<file path="config.mk">
export PLATFORM = ihp-sg13g2
export DESIGN_NAME = md_step_sequencer_flat
export DESIGN_NICKNAME = d
export VERILOG_FILES = /design/src/rtl/md_step_sequencer_if.sv /design/src/rtl/md_step_sequencer.sv /design/src/flat_wrapper.sv
export SDC_FILE = /design/constraint.sdc
export NUM_CORES = 1
export LEC_CHECK = 0
export BUFFER_PORTS_ARGS = -buffer_cell sg13g2_buf_2
export CORE_MARGIN = 20
export CORE_UTILIZATION = 45
export CTS_BUF_LIST = sg13g2_buf_4 sg13g2_buf_8 sg13g2_buf_16
export CTS_CLUSTER_DIAMETER = 200
export DETAILED_ROUTE_END_ITERATION = 12
export GPL_TIMING_DRIVEN = 0
export HOLD_SLACK_MARGIN = 0.02
export PLACE_DENSITY_LB_ADDON = 0.15
export SYNTH_ARGS = -nofsm -noshare
export SYNTH_HDL_FRONTEND = slang
export SYNTH_SLANG_ARGS = --single-unit
</file>
<file path="constraint.sdc">
create_clock -name clk -period 2.7 [get_ports clk]
set_clock_uncertainty 0.15 [all_clocks]
set_input_delay 0.27 -clock clk [delete_from_list [all_inputs] [get_ports clk]]
set_output_delay 0.27 -clock clk [all_outputs]
set_load 0.01 [all_outputs]
</file>
<file path="src/rtl/md_step_sequencer_if.sv">
`default_nettype none
// ============================================================================
// Module      : md_step_sequencer_if
// Description : Phase handshake bundle between the MD step sequencer and the
//               two compute phases (force phase and motion-update phase).
//               master : sequencer side (drives READY pulses and buffer select)
//               slave  : phase-engine side (drives DONE levels)
// Signals     : CTL_READY         - start pulse to the force phase
//               CTL_DOUBLE_BUFFER - position/velocity buffer half for the step
//               CTL_DONE          - force-phase completion level
//               P2_READY          - start pulse to the motion-update phase
//               P2_DONE           - motion-update completion level
// Revision    : 1.0 - initial release
// ============================================================================
interface md_step_sequencer_if;
  logic CTL_READY;
  logic CTL_DOUBLE_BUFFER;
  logic CTL_DONE;
  logic P2_READY;
  logic P2_DONE;

  modport master (
    output CTL_READY,
    output CTL_DOUBLE_BUFFER,
    output P2_READY,
    input  CTL_DONE,
    input  P2_DONE
  );

  modport slave (
    input  CTL_READY,
    input  CTL_DOUBLE_BUFFER,
    input  P2_READY,
    output CTL_DONE,
    output P2_DONE
  );
endinterface
`default_nettype wire

</file>
<file path="src/rtl/md_step_sequencer.sv">
`default_nettype none
// ============================================================================
// Module      : md_step_sequencer
// Description : Runs n_steps molecular-dynamics timesteps. Each step issues a
//               READY pulse to the force phase, waits for its DONE rising
//               edge, does the same for the motion-update phase, then swaps
//               the double-buffer half and counts the step. Each wait phase
//               is guarded by a timeout that parks the sequencer in a sticky
//               FAULT state until reset.
// Ports       : clk        - rising-edge clock
//               reset      - synchronous active-high reset
//               start      - one-cycle run request (honoured only in IDLE)
//               n_steps    - timestep count, sampled on an accepted start
//               abort      - cancel the current run
//               phase      - phase handshake bundle (master side)
//               busy       - run in progress
//               done       - one-cycle pulse on normal completion
//               fault      - sticky phase timeout
//               step_count - steps completed in current / most recent run
// Parameters  : TIMEOUT_CYCLES - max wait cycles per phase before fault
//               READY_CYCLES   - READY pulse width in cycles (minimum 1)
// Revision    : 1.0 - initial release
// ============================================================================
module md_step_sequencer #(
  parameter int unsigned TIMEOUT_CYCLES = 1048576,
  parameter int unsigned READY_CYCLES   = 1
) (
  input  logic                       clk,
  input  logic                       reset,
  input  logic                       start,
  input  logic [31:0]                n_steps,
  input  logic                       abort,
  md_step_sequencer_if.master        phase,
  output logic                       busy,
  output logic                       done,
  output logic                       fault,
  output logic [31:0]                step_count
);

  typedef enum logic [2:0] {
    IDLE    = 3'd0,
    P1_GO   = 3'd1,
    P1_WAIT = 3'd2,
    P2_GO   = 3'd3,
    P2_WAIT = 3'd4,
    SWAP    = 3'd5,
    FINISH  = 3'd6,
    FAULT   = 3'd7
  } state_t;

  // Terminal values of the shared phase counter: it counts READY cycles in a
  // _GO state and wait cycles in a _WAIT state, restarting at 0 in between.
  localparam logic [31:0] READY_LAST   = 32'(READY_CYCLES - 1);
  localparam logic [31:0] TIMEOUT_LAST = 32'(TIMEOUT_CYCLES - 1);

  state_t      state;
  logic [31:0] n_target;
  logic [31:0] phase_cnt;
  logic        ctl_ready_r;
  logic        p2_ready_r;
  logic        dbuf_r;
  logic        ctl_done_q;
  logic        p2_done_q;
  logic        ctl_done_rise;
  logic        p2_done_rise;

  // DONE inputs are levels; only a low->high transition counts, so a level
  // left high by the previous step (or arriving during _GO) is not mistaken
  // for completion.
  assign ctl_done_rise = phase.CTL_DONE & ~ctl_done_q;
  assign p2_done_rise  = phase.P2_DONE  & ~p2_done_q;

  assign phase.CTL_READY         = ctl_ready_r;
  assign phase.P2_READY          = p2_ready_r;
  assign phase.CTL_DOUBLE_BUFFER = dbuf_r;

  always_ff @(posedge clk) begin
    if (reset) begin
      state       <= IDLE;
      n_target    <= 32'd0;
      phase_cnt   <= 32'd0;
      ctl_ready_r <= 1'b0;
      p2_ready_r  <= 1'b0;
      dbuf_r      <= 1'b0;
      ctl_done_q  <= 1'b0;
      p2_done_q   <= 1'b0;
      busy        <= 1'b0;
      done        <= 1'b0;
      fault       <= 1'b0;
      step_count  <= 32'd0;
    end else begin
      ctl_done_q <= phase.CTL_DONE;
      p2_done_q  <= phase.P2_DONE;
      done       <= 1'b0;

      if (state == IDLE) begin
        // abort in the same cycle suppresses the start request
        if (start && !abort) begin
          step_count <= 32'd0;
          if (n_steps == 32'd0) begin
            state <= FINISH;
          end else begin
            n_target    <= n_steps;
            busy        <= 1'b1;
            ctl_ready_r <= 1'b1;
            phase_cnt   <= 32'd0;
            state       <= P1_GO;
          end
        end
      end else if (state == FAULT) begin
        // parked until reset
        state <= FAULT;
      end else if (abort) begin
        // step_count and the buffer select keep their values
        ctl_ready_r <= 1'b0;
        p2_ready_r  <= 1'b0;
        busy        <= 1'b0;
        state       <= IDLE;
      end else begin
        case (state)
          P1_GO: begin
            if (phase_cnt == READY_LAST) begin
              ctl_ready_r <= 1'b0;
              phase_cnt   <= 32'd0;
              state       <= P1_WAIT;
            end else begin
              phase_cnt <= phase_cnt + 32'd1;
            end
          end

          P1_WAIT: begin
            // a DONE edge wins over a coincident timeout
            if (ctl_done_rise) begin
              p2_ready_r <= 1'b1;
              phase_cnt  <= 32'd0;
              state      <= P2_GO;
            end else if (phase_cnt == TIMEOUT_LAST) begin
              fault       <= 1'b1;
              busy        <= 1'b0;
              ctl_ready_r <= 1'b0;
              p2_ready_r  <= 1'b0;
              state       <= FAULT;
            end else begin
              phase_cnt <= phase_cnt + 32'd1;
            end
          end

          P2_GO: begin
            if (phase_cnt == READY_LAST) begin
              p2_ready_r <= 1'b0;
              phase_cnt  <= 32'd0;
              state      <= P2_WAIT;
            end else begin
              phase_cnt <= phase_cnt + 32'd1;
            end
          end

          P2_WAIT: begin
            if (p2_done_rise) begin
              state <= SWAP;
            end else if (phase_cnt == TIMEOUT_LAST) begin
              fault       <= 1'b1;
              busy        <= 1'b0;
              ctl_ready_r <= 1'b0;
              p2_ready_r  <= 1'b0;
              state       <= FAULT;
            end else begin
              phase_cnt <= phase_cnt + 32'd1;
            end
          end

          SWAP: begin
            step_count <= step_count + 32'd1;
            dbuf_r     <= ~dbuf_r;
            if ((step_count + 32'd1) == n_target) begin
              state <= FINISH;
            end else begin
              ctl_ready_r <= 1'b1;
              phase_cnt   <= 32'd0;
              state       <= P1_GO;
            end
          end

          FINISH: begin
            done  <= 1'b1;
            busy  <= 1'b0;
            state <= IDLE;
          end

          default: begin
            state <= IDLE;
          end
        endcase
      end
    end
  end

endmodule
`default_nettype wire
</file>
<file path="src/flat_wrapper.sv">
// flat-port wrapper written by rule: the top's interface ports become plain ports
module md_step_sequencer_flat 
#(
  parameter int unsigned TIMEOUT_CYCLES = 1048576,
  parameter int unsigned READY_CYCLES   = 1
)
  (clk, reset, start, n_steps, abort, busy, done, fault, step_count, phase_CTL_READY, phase_CTL_DOUBLE_BUFFER, phase_P2_READY, phase_CTL_DONE, phase_P2_DONE);
  md_step_sequencer_if phase_i ();
  input  logic clk;
  input  logic reset;
  input  logic start;
  input  logic [31:0] n_steps;
  input  logic abort;
  output logic busy;
  output logic done;
  output logic fault;
  output logic [31:0] step_count;
  output wire logic [$bits(phase_i.CTL_READY)-1:0] phase_CTL_READY;
  output wire logic [$bits(phase_i.CTL_DOUBLE_BUFFER)-1:0] phase_CTL_DOUBLE_BUFFER;
  output wire logic [$bits(phase_i.P2_READY)-1:0] phase_P2_READY;
  input wire logic [$bits(phase_i.CTL_DONE)-1:0] phase_CTL_DONE;
  input wire logic [$bits(phase_i.P2_DONE)-1:0] phase_P2_DONE;
  assign phase_CTL_READY = phase_i.CTL_READY;
  assign phase_CTL_DOUBLE_BUFFER = phase_i.CTL_DOUBLE_BUFFER;
  assign phase_P2_READY = phase_i.P2_READY;
  assign phase_i.CTL_DONE = phase_CTL_DONE;
  assign phase_i.P2_DONE = phase_P2_DONE;
  md_step_sequencer #(.TIMEOUT_CYCLES(TIMEOUT_CYCLES), .READY_CYCLES(READY_CYCLES)) u_core (.clk(clk), .reset(reset), .start(start), .n_steps(n_steps), .abort(abort), .phase(phase_i), .busy(busy), .done(done), .fault(fault), .step_count(step_count));
endmodule
</file>
==> impl_results.md, run 1 <==
* Fillcell total at 1768
* Failing checks: fanout limit
* R2R Path Start: u_core.step_count[21]$_SDFFE_PP0P_
* Die area at about 47000 µm²
* Tap Count at 0
* Crit path time final at between 2 and 3 ns
* Crit path DAT at around 2.6 ns
* Sequential Power Share at 54.7%
* Worst Min Path Start: start
* Total CTS buffers at 17
* Highest clock rate at 0.394 GHz
* I/O Buffers at 73
* Post-DP HPWL at 29600 µm
* Top Ports at between 70 and 80
* CTS tree: done
* Number of distinct library cells after synthesis at 33
* Unrepaired setup endpoints after global routing: true
* Post-synthesis cell count at between 1000 and 1500
* Initial core utilization at 45.9%
* Max-fanout violation count at 1
* Flop-to-flop setup slack at 0.16 ns
* Vias at 8608
* GRT Resource Usage Total at 10.7%
* VDD IR-drop max at just over 7000 µV
* Routed Metal4 length at 1880 µm
* Vias in the first global route at 8506
* Syn Area/Cell at 13.5 µm²
* Clk pwr share at between 30% and 40%
* Max Cap Viol at 0
* Final cycle utilization of the critical path at a little over nine tenths
* Setup crit start kind: flop
* YS warnings at 1
* Routed wire per std cell at 27.9 µm
* First-pass GRT wire length at between 50000 and 60000 µm
* H-Tree Depth at 4
* Length in cells of the worst reg-to-reg path at 14
* Max Fanout on Critical Path at 8
* Switching Share at 19.4%
* # DRC at 0
* Die H at 217 µm
* Final Hold Fails at 0
* LEAKAGE at 900 nW
* CTS Sinks at approximately 110
* Antenna cell count at 0
* Max-slew violations at 0
* Vias per std cell at 6.29
* CTS clock-pin slew for the worst setup and hold paths at 0.03 ns
* Drt total wl at about 38000 µm
* Setup Viol. Count Final at 0
* Nets@finish at 1403
* Die width at approximately 220 µm
* Total chip power at slightly above 4 mW
* Net switching power at 0.783 mW
* DP Cell Count at 1286
* Core Region at 30700 µm²
* Antenna viol nets, final at 0
* Synth Cell Area at 14100 µm²
* Max-slew headroom at 80.8%
* Worst Setup Path Type: flop to flop
* Pint at 3.24 mW
* Worst skew pair latency at 0.31 ns
* Combinational share of power at between 10% and 20%
* Root Buffer: buf_8
* Starting DRT DRC Count at ~460
* Min-Delay Path Class: primary input to flop
* Global route overflow at 0
* Row cnt at 46
* FF+latch area at 5240 µm²
* Largest net degree at the start of global routing at 17
* Hold Path Stages at 3
* WP data required at 2.73 ns
* Area of the multi-input gates at 7740 µm²
* Drt first pass iters at 7
* Seq cells post-synth at about 110
* Seq/Total Area, Yosys at roughly 37%
* Initial antenna violation count at 0
* PD cells at 229 nW/µm²
* Clock Path Buffers at 2
* Crit end category: flop
* Gpl congestion at 0.539
* Wl on Metal2 at 17300 µm
* Worst Tran Pin Value at 0.480 ns
* Worst Setup SP: u_core.step_count[21]$_SDFFE_PP0P_
* Metal3 Wirelength at 18700 µm
* Final Non-Filler Cells at roughly 1400
* Area growth from synthesis to layout at 24.9%
* Share of cells above drive strength 1 at a little under an eighth
* Outcome: finished, violations left
[area by class of cell]
class / instances / area share (%)
plain buffers: 111 / 5.56
multi-input cells: 792 / 44.0
repair buffers: 192 / 10.7
clock inverters: 5 / 0.155
clock buffers: 17 / 4.26
tie cells: 107 / 4.41
flip-flops and latches: 107 / 29.8
inverters: 37 / 1.14
[cells by family (layout without fill, tap and decap cells)]
group | after synthesis | in the layout | synth area share, %
compound gates | 230 | 230 | 16.0
flops | 107 | 107 | 37.2
buf+inv | 148 | 362 | 8.30
xor+xnor | 33 | 33 | 3.40
other cells | 1 | 107 | 0.0515
simple gates | 523 | 523 | 34.3
mux | 6 | 6 | 0.772
[layout by cell type (no fill, tap or decap), types with 27 or more instances in the layout]
master and n:
o21ai_1 76, nor4_1 33, and2_1 27, buf_1 143
nor2_1 66, inv_1 42, dfrbpq_1 107, nand4_1 41
a21oi_1 109, nand2_1 129, buf_2 111, nor2b_1 28
nor3_1 37, dlygate4sd3_1 34, nand3_1 67, tiehi 107
[flip-flops by register name (all words and copies together) (netlist names)]
register,cells
u_core.ctl_done_q,1
u_core.busy,1
u_core.n_target,32
u_core.done,1
u_core.phase.P2_READY,1
u_core.phase.CTL_DOUBLE_BUFFER,1
u_core.fault,1
u_core.phase_cnt,32
u_core.step_count,32
u_core.p2_done_q,1
u_core.state,3
u_core.phase.CTL_READY,1
[critical path: stages, from the launching register on]
cell	delay, ns
dfrbpq_1	0.18
buf_2	0.09
buf_1	0.19
nand2_1	0.22
nor4_2	0.28
nand4_1	0.18
xnor2_1	0.18
nand2_1	0.14
nor4_2	0.18
buf_2	0.13
buf_2	0.11
buf_1	0.12
buf_4	0.14
nand3_1	0.08
nand3_1	0.06
[cell usage after synthesis]
cell | count | area share, %
a21o_1 | 10 | 0.90
a21oi_1 | 109 | 7.0
a21oi_2 | 1 | 0.10
a221oi_1 | 17 | 1.7
a22oi_1 | 17 | 1.3
and2_1 | 27 | 1.7
and3_1 | 10 | 0.90
and3_2 | 4 | 0.36
and4_1 | 8 | 0.82
buf_1 | 81 | 4.2
buf_2 | 20 | 1.3
buf_4 | 4 | 0.41
buf_8 | 6 | 1.0
dfrbpq_1 | 107 | 37
inv_1 | 37 | 1.4
mux2_1 | 6 | 0.77
nand2_1 | 129 | 6.6
nand2b_1 | 14 | 0.90
nand3_1 | 67 | 4.3
nand3b_1 | 18 | 1.6
nand4_1 | 41 | 3.2
nor2_1 | 67 | 3.4
nor2b_1 | 28 | 1.8
nor3_1 | 40 | 2.6
nor4_1 | 36 | 2.8
nor4_2 | 6 | 0.93
o21ai_1 | 76 | 4.9
or2_1 | 11 | 0.71
or3_1 | 8 | 0.72
or4_1 | 9 | 0.93
tiehi | 1 | 0.051
xnor2_1 | 23 | 2.4
xor2_1 | 10 | 1.0
[final timing paths]
kind	to
max	u_core.phase_cnt[31]$_SDFFE_PP0P_
min	u_core.state[0]$_SDFFE_PP0P_
max reg2reg	u_core.phase_cnt[31]$_SDFFE_PP0P_
min reg2reg	u_core.fault$_SDFFE_PP0P_
[metal layers]
metal | vias up | track usage (%) | part of all wire (%)
Metal5 | - | 0.103 | 0.64
Metal4 | 25 | 0.374 | 4.9
Metal3 | 311 | 18.9 | 49
Metal1 | 4305 | - | -
Metal2 | 3967 | 23.7 | 45
[power by group through the flow]
stage,Clock (mW),Combinational [mW],Sequential [mW]
floorplan,0,0.234,2.22
global placement,0,0.354,2.22
detailed placement,0,0.385,2.22
CTS,1.40,0.433,2.20
global route,1.46,0.491,2.20
finish,1.38,0.447,2.20
[repair_timing]
action,in CTS,in global routing
hold buffers,34,0
setup buffers,20,6
gates resized for setup,6,16
pin swaps,11,8
endpoints found under the setup margin,27,30
endpoints found under the hold margin,34,0
[per-stage QoR]
step / utilization, % / worst slack, ns / hold slack [ns] / setup TNS [ns] / cell area (µm²)
6_report: 57.3 / 0.164 / 0.103 / 0 / 17600
5_1_grt: 57.3 / -0.0178 / 0.0850 / -0.0178 / 17600
4_1_cts: 57.0 / 0.00431 / 0.0864 / 0 / 17500
3_5_place_dp: 52.0 / -0.451 / 0.139 / -6.52 / 16000
3_3_place_gp: 50.6 / -0.100 / 0.140 / -0.426 / 15500
2_1_floorplan: - / 0.568 / 0.135 / 0 / 14900
(Power assumes the default switching activity.)
==> run 2, diff against run 1 <==
--- a/config.mk
+++ b/config.mk
@@ -14,6 +14,7 @@
 export GPL_TIMING_DRIVEN = 0
 export HOLD_SLACK_MARGIN = 0.02
 export PLACE_DENSITY_LB_ADDON = 0.15
+export REMOVE_ABC_BUFFERS = 1
 export SYNTH_ARGS = -nofsm -noshare
 export SYNTH_HDL_FRONTEND = slang
 export SYNTH_SLANG_ARGS = --single-unit
==> run 2 against run 1 <==
- hold slack worse by 0.064 ns
- via count shrank 3.2%
- non-clock buffer count decreased by 28
- cell area decreased by 1.2%
- die area unchanged
- register-to-register slack lost 0.04 ns
- cell count fell by 2.0%
- critical path type unchanged
- sequential power about the same
- worst setup slack worse by 0.042 ns
- total power down 0.16%
- the run still ends with fanout limit unresolved
==> impl_results.md, run 2 (synthesized netlist as in run 1, its figures left out) <==
* Outcome: finished, violations left (unchanged)
* Failing checks: fanout limit (unchanged)
* Worst Tran Pin Value at 0.410 ns (was 0.480 ns)
* Gpl congestion at 0.541 (was 0.539)
* Initial core utilization at 45.9% (unchanged)
* First-pass GRT wire length at 55400 µm (was 57600 µm)
* Area growth from synthesis to layout at 23.4% (was 24.9%)
* Worst path bufs/invs at 8 (was 6)
* Share of cells above drive strength 1 at 11.7% (was 11.8%)
* Vias at 8332 (was 8608)
* Die H at 217 µm (unchanged)
* Final Hold Fails at 0 (unchanged)
* Top Ports at 76 (unchanged)
* Routed wire per std cell at 26.2 µm (was 27.9 µm)
* Worst skew pair latency at 0.30 ns (was 0.31 ns)
* Highest clock rate at 0.388 GHz (was 0.394 GHz)
* Most frequent cells in the layout: buf_1 (130), nand2_1 (127), a21oi_1 (109) (was buf_1 (143), nand2_1 (129), buf_2 (111))
* Nets@finish at 1375 (was 1403)
* Top delay family on crit path: simple AND/OR/NAND/NOR gates (unchanged)
* Final Non-Filler Cells at 1340 (was 1368)
* # DRC at 0 (unchanged)
* Root Buffer: buf_8 (unchanged)
* Row cnt at 46 (unchanged)
* Tap Count at 0 (unchanged)
* Crit path DAT at 2.58 ns (was 2.57 ns)
* Core Region at 30700 µm² (unchanged)
* Max-fanout violation count at 1 (unchanged)
* Max-slew headroom at 83.7% (was 80.8%)
* Initial antenna violation count at 0 (unchanged)
* Fin area at 17400 µm² (was 17600 µm²)
* Total chip power at 4.02 mW (was 4.03 mW)
* Worst Setup Path Type: flop to flop (unchanged)
* CTS clock-pin slew for the worst setup and hold paths at 0.03 ns (about the same)
* H-Tree Depth at 4 (unchanged)
* Fillcell total at 1760 (was 1768)
* VDD IR-drop max at 12300 µV (was 7240 µV)
* Total CTS buffers at 17 (unchanged)
* Crit end category: flop (unchanged)
* Antenna viol nets, final at 0 (unchanged)
* Crit path time final at 2.58 ns (was 2.54 ns)
* Critical-path top delay cell: dfrbpq_2 (was nor4_2)
* Post-DP HPWL at 26300 µm (was 29600 µm)
* Final cycle utilization of the critical path at 95.5% (was 93.9%)
* CTS Sinks at 107 (unchanged)
* GRT Resource Usage Total at 10.0% (was 10.7%)
* I/O Buffers at 75 (was 73)
* Setup crit start kind: flop (unchanged)
* Starting DRT DRC Count at 476 (was 464)
* PD cells at 231 nW/µm² (was 229 nW/µm²)
* Max Fanout on Critical Path at 8 (unchanged)
* Vias in the first global route at 8267 (was 8506)
* Largest net degree at the start of global routing at 17 (unchanged)
* DP Cell Count at 1216 (was 1286)
* Crit path top cell by count: buf_4 (was buf_2)
* Clock Path Buffers at 2 (unchanged)
* Die area at 47100 µm² (unchanged)
* Antenna cell count at 0 (unchanged)
* Min-Delay Path Class: primary input to flop (unchanged)
* Area after DPL at 15300 µm² (was 16000 µm²)
* Drt first pass iters at 5 (was 7)
* CTS tree: done (unchanged)
* Drt total wl at 35100 µm (was 38100 µm)
* LEAKAGE at 911 nW (was 900 nW)
* Max incr delay on CP at 0.23 ns (was 0.28 ns)
* Cells along the critical path: nand4_1, buf_2, buf_1, nor4_2, buf_1, buf_2, nand4_1, nand3b_1, nand2_2, nor4_2, buf_8, buf_4, a21oi_2, buf_4, buf_4, a221oi_1 (was buf_2, buf_1, nand2_1, nor4_2, nand4_1, xnor2_1, nand2_1, nor4_2, buf_2, buf_2, buf_1, buf_4, nand3_1, nand3_1)
* Vias per std cell at 6.22 (was 6.29)
* Commonest non-fill, non-tap cell in the layout: buf_1 (unchanged)
* Biggest regs: u_core.n_target (32), u_core.phase_cnt (32), u_core.step_count (32) (unchanged)
* WP data required at 2.71 ns (was 2.73 ns)
* Global route overflow at 0 (unchanged)
* Max-slew violations at 0 (unchanged)
* Die width at 217 µm (unchanged)
* Max Cap Viol at 0 (unchanged)
* Setup Viol. Count Final at 0 (unchanged)
run 2: layout make-up:
type	count	area, µm²	share of cell area [%]
clock buffers	17	749	4.31
clock inverters	5	27.2	0.156
inverters	37	201	1.16
multi-input cells	792	7770	44.6
flip-flops and latches	107	5250	30.2
tie cells	107	777	4.46
repair buffers	275	2630	15.1
run 2: worst paths after layout:
check / from / end / slack (ns) / cells after the start
worst max-delay path: u_core.step_count[7]$_SDFFE_PP0P_ / u_core.phase_cnt[25]$_SDFFE_PP0P_ / 0.12 / 16
worst min-delay path: n_steps[27] / u_core.n_target[27]$_SDFFE_PP0P_ / 0.04 / 3
worst max register to register: u_core.step_count[7]$_SDFFE_PP0P_ / u_core.phase_cnt[25]$_SDFFE_PP0P_ / 0.12 / 16
worst min register to register: u_core.fault$_SDFFE_PP0P_ / u_core.fault$_SDFFE_PP0P_ / 0.15 / 2
run 2: what timing repair did:
| item | in CTS | in global routing |
|---|---|---|
| pin swaps | 28 | 9 |
| setup buffers | 63 | 15 |
| endpoints found under the hold margin | 32 | 0 |
| hold buffers | 32 | 0 |
| endpoints found under the setup margin | 32 | 20 |
| resized for setup | 44 | 13 |
run 2: metal layers:
layer | wire length (µm) | share of wire (%) | track usage [%] | vias up
Metal5 | 70 | 0.20 | 0 | -
Metal4 | 1590 | 4.5 | 0.103 | 5
Metal3 | 16000 | 46 | 16.2 | 276
Metal2 | 17400 | 50 | 24.8 | 3797
Metal1 | - | - | - | 4254
run 2: report_power, final:
group          switching (mW)  internal (mW)
Clock                   0.480          0.893
Sequential             0.0163           2.19
Combinational           0.273          0.172
run 2: through the flow:
step / utilization [%] / hold WS (ns) / setup TNS (ns) / setup WS (ns)
final: 56.7 / 0.0393 / 0 / 0.122
after global routing: 56.7 / 0.0246 / -0.00512 / -0.00512
after CTS: 56.2 / 0.0202 / 0 / 0.0434
after detailed placement: 49.8 / 0.145 / -23.17 / -1.21
after global placement: 47.5 / 0.135 / -71.67 / -1.83
after floorplan: - / 0.129 / -2.90 / -0.220
run 2: tightest hold or removal path: stages:
cell and delay, ns:
buf_2 0.07, nand2_1 0.05, a21oi_1 0.06
==> run 3, diff against run 2 <==
--- a/config.mk
+++ b/config.mk
@@ -13,8 +13,9 @@
 export DETAILED_ROUTE_END_ITERATION = 12
 export GPL_TIMING_DRIVEN = 0
 export HOLD_SLACK_MARGIN = 0.02
-export PLACE_DENSITY_LB_ADDON = 0.15
+export PLACE_DENSITY = 0.74
 export REMOVE_ABC_BUFFERS = 1
+export SLEW_MARGIN = 20
 export SYNTH_ARGS = -nofsm -noshare
 export SYNTH_HDL_FRONTEND = slang
 export SYNTH_SLANG_ARGS = --single-unit
==> run 3 against run 2 <==
- the flow still finishes with violations (fanout limit)
- combinational power is essentially flat
- first-iteration DRC count is 18% higher
- routed wire length down 0.44%
- cell area decreased by 1.1%
- critical path type is now primary input to flop
==> impl_results.md, run 3 (synthesized netlist as in run 1, its figures left out) <==
* Max-fanout violation count at 1 (unchanged)
* Die H at 217 µm (unchanged)
* Worst path bufs/invs at 6 (was 8)
* Outcome: finished, violations left (unchanged)
* Min-Delay Path Class: primary input to flop (unchanged)
* Biggest regs: u_core.n_target (32), u_core.phase_cnt (32), u_core.step_count (32) (unchanged)
* Max Cap Viol at 0 (unchanged)
* Crit end category: flop (unchanged)
* Routed wire per std cell at 26.4 µm (was 26.2 µm)
* Antenna cell count at 0 (unchanged)
* Initial antenna violation count at 0 (unchanged)
* Setup crit start kind: primary input (was flop)
* Antenna viol nets, final at 0 (unchanged)
* Top Ports at 76 (unchanged)
* Failing checks: fanout limit (unchanged)
* Crit path top cell by count: buf_1 (was buf_4)
* Row cnt at 46 (unchanged)
* Critical-path top delay cell: dlygate4sd3_1 (was dfrbpq_2)
* Gpl congestion at 0.549 (was 0.541)
* Starting DRT DRC Count at 561 (was 476)
* CTS tree: done (unchanged)
* Global route overflow at 0 (unchanged)
* Crit path DAT at 2.65 ns (was 2.58 ns)
* Highest clock rate at 0.381 GHz (was 0.388 GHz)
* VDD IR-drop max at 14600 µV (was 12300 µV)
* Initial core utilization at 45.9% (unchanged)
* Commonest non-fill, non-tap cell in the layout: nand2_1 (was buf_1)
* Most frequent cells in the layout: nand2_1 (129), buf_1 (119), a21oi_1 (109) (was buf_1 (130), nand2_1 (127), a21oi_1 (109))
* Setup Viol. Count Final at 0 (unchanged)
* Cells along the critical path: dlygate4sd3_1, buf_2, nor4_1, nand4_1, o21ai_1, buf_1, or2_1, buf_1, buf_1, buf_1, nand2_1, a21oi_1 (was nand4_1, buf_2, buf_1, nor4_2, buf_1, buf_2, nand4_1, nand3b_1, nand2_2, nor4_2, buf_8, buf_4, a21oi_2, buf_4, buf_4, a221oi_1)
* Die area at 47100 µm² (unchanged)
* Drt first pass iters at 5 (unchanged)
* # DRC at 0 (unchanged)
* Final cycle utilization of the critical path at 97.3% (was 95.5%)
* CTS clock-pin slew for the worst setup and hold paths at 0.03 ns (about the same)
* Total CTS buffers at 17 (unchanged)
* I/O Buffers at 75 (unchanged)
* Worst Setup Path Type: primary input to flop (was flop to flop)
* GRT Resource Usage Total at 9.70% (was 10.0%)
* First-pass GRT wire length at 53800 µm (was 55400 µm)
* Vias in the first global route at 8125 (was 8267)
* LEAKAGE at 925 nW (was 911 nW)
* Post-Route Utilization at 56.0% (was 56.7%)
* Clock Path Buffers at 2 (unchanged)
* Final Hold Fails at 0 (unchanged)
* CTS Sinks at 107 (unchanged)
* Tap Count at 0 (unchanged)
* PD cells at 233 nW/µm² (was 231 nW/µm²)
* Fin area at 17200 µm² (was 17400 µm²)
* Worst Tran Pin Value at 0.502 ns (was 0.410 ns)
* Top delay family on crit path: buffers and inverters (was simple AND/OR/NAND/NOR gates)
* Metal3 Wirelength at 15800 µm (was 16000 µm)
* Max-slew violations at 0 (unchanged)
* Crit path time final at 2.63 ns (was 2.58 ns)
* H-Tree Depth at 4 (unchanged)
* Area growth from synthesis to layout at 22.1% (was 23.4%)
* Share of cells above drive strength 1 at 11.2% (was 11.7%)
* Largest net degree at the start of global routing at 17 (unchanged)
* Routed Metal4 length at 1990 µm (was 1590 µm)
* Vias per std cell at 6.38 (was 6.22)
* Root Buffer: buf_8 (unchanged)
* Post-DP HPWL at 25900 µm (was 26300 µm)
* Vias at 8442 (was 8332)
* Area after DPL at 15300 µm² (about the same)
* Max-slew headroom at 80.0% (was 83.7%)
* Worst skew pair latency at 0.30 ns (about the same)
* Wl on Metal2 at 17100 µm (was 17400 µm)
* Drt total wl at 34900 µm (was 35100 µm)
* Die width at 217 µm (unchanged)
* WP data required at 2.72 ns (was 2.71 ns)
* Nets@finish at 1359 (was 1375)
* Max incr delay on CP at 0.37 ns (was 0.23 ns)
* Max Fanout on Critical Path at 8 (unchanged)
* Core Region at 30700 µm² (unchanged)
## run 3: cell types whose count changed in the layout (fill, tap and decap cells not counted)
cell,previous run,this run
buf_2,96,94
dfrbpq_1,101,102
nand2_2,2,0
nor2_1,67,66
buf_1,130,119
dfrbpq_2,6,5
buf_8,6,4
nor2_2,0,1
buf_4,12,11
nand2_1,127,129
nor4_2,11,9
nor4_1,31,33
## run 3: where the power goes
part           internal [mW]  switching [mW]  total [mW]
Sequential              2.19          0.0173        2.20
Combinational          0.168           0.274       0.442
Clock                  0.893           0.476        1.37
Total                   3.25           0.767        4.02
## run 3: final timing paths
path                                startpoint                           endpoint  slack, ns  cells after the start
max reg2reg  u_core.step_count[8]$_SDFFE_PP0P_  u_core.phase_cnt[21]$_SDFFE_PP0P_       0.11                     16
min                                n_steps[19]   u_core.n_target[19]$_SDFFE_PP0P_       0.04                      3
max                                n_steps[28]    u_core.n_target[9]$_SDFFE_PP0P_       0.07                     12
min reg2reg          u_core.fault$_SDFFE_PP0P_          u_core.fault$_SDFFE_PP0P_       0.14                      2
## run 3: layer usage
| layer | up-vias | track usage (%) | part of all wire [%] |
|---|---|---|---|
| Metal3 | 385 | 15.5 | 45 |
| Metal1 | 4200 | - | - |
| Metal4 | 6 | 0.149 | 5.7 |
| Metal2 | 3851 | 24.0 | 49 |
| Metal5 | - | 0 | 0.074 |
## run 3: layout make-up
type	instances	area, µm²
tie cells	107	777
clock buffers	17	749
repair buffers	259	2470
multi-input cells	792	7740
flip-flops and latches	107	5250
fillers	1755	13500
inverters	37	201
clock inverters	5	27.2
## run 3: timing repair
item	in CTS	in global routing
hold buffers	30	2
cloned	0	0
gates resized for setup	14	25
pin swaps	12	20
endpoints found under the hold margin	30	2
setup endpoints to repair	32	29
setup buffers	30	28
## run 3: worst reg2reg max path, stage delays in order, from the launching register on
cell and delay (ns):
dfrbpq_1 0.20, buf_2 0.15, nand3_1 0.16, nor4_2 0.25, nand4_1 0.16, buf_2 0.14
xnor2_1 0.09, a221oi_1 0.10, buf_2 0.12, nor4_2 0.15, buf_2 0.12, buf_8 0.09
buf_4 0.13, a21oi_2 0.09, buf_8 0.11, buf_4 0.10, a221oi_1 0.14
## run 3: metrics by stage
step,power (mW),hold slack [ns],std cells,TNS [ns],setup slack [ns]
after global placement,2.53,0.132,1118,-67.85,-1.72
after detailed placement,2.58,0.131,1215,-18.18,-1.00
final,4.02,0.0384,1324,0,0.0732
after CTS,4.02,0.0204,1297,0,0.0206
after floorplan,2.42,0.129,1043,-2.90,-0.220
after global routing,4.13,0.0411,1324,-0.0777,-0.0195
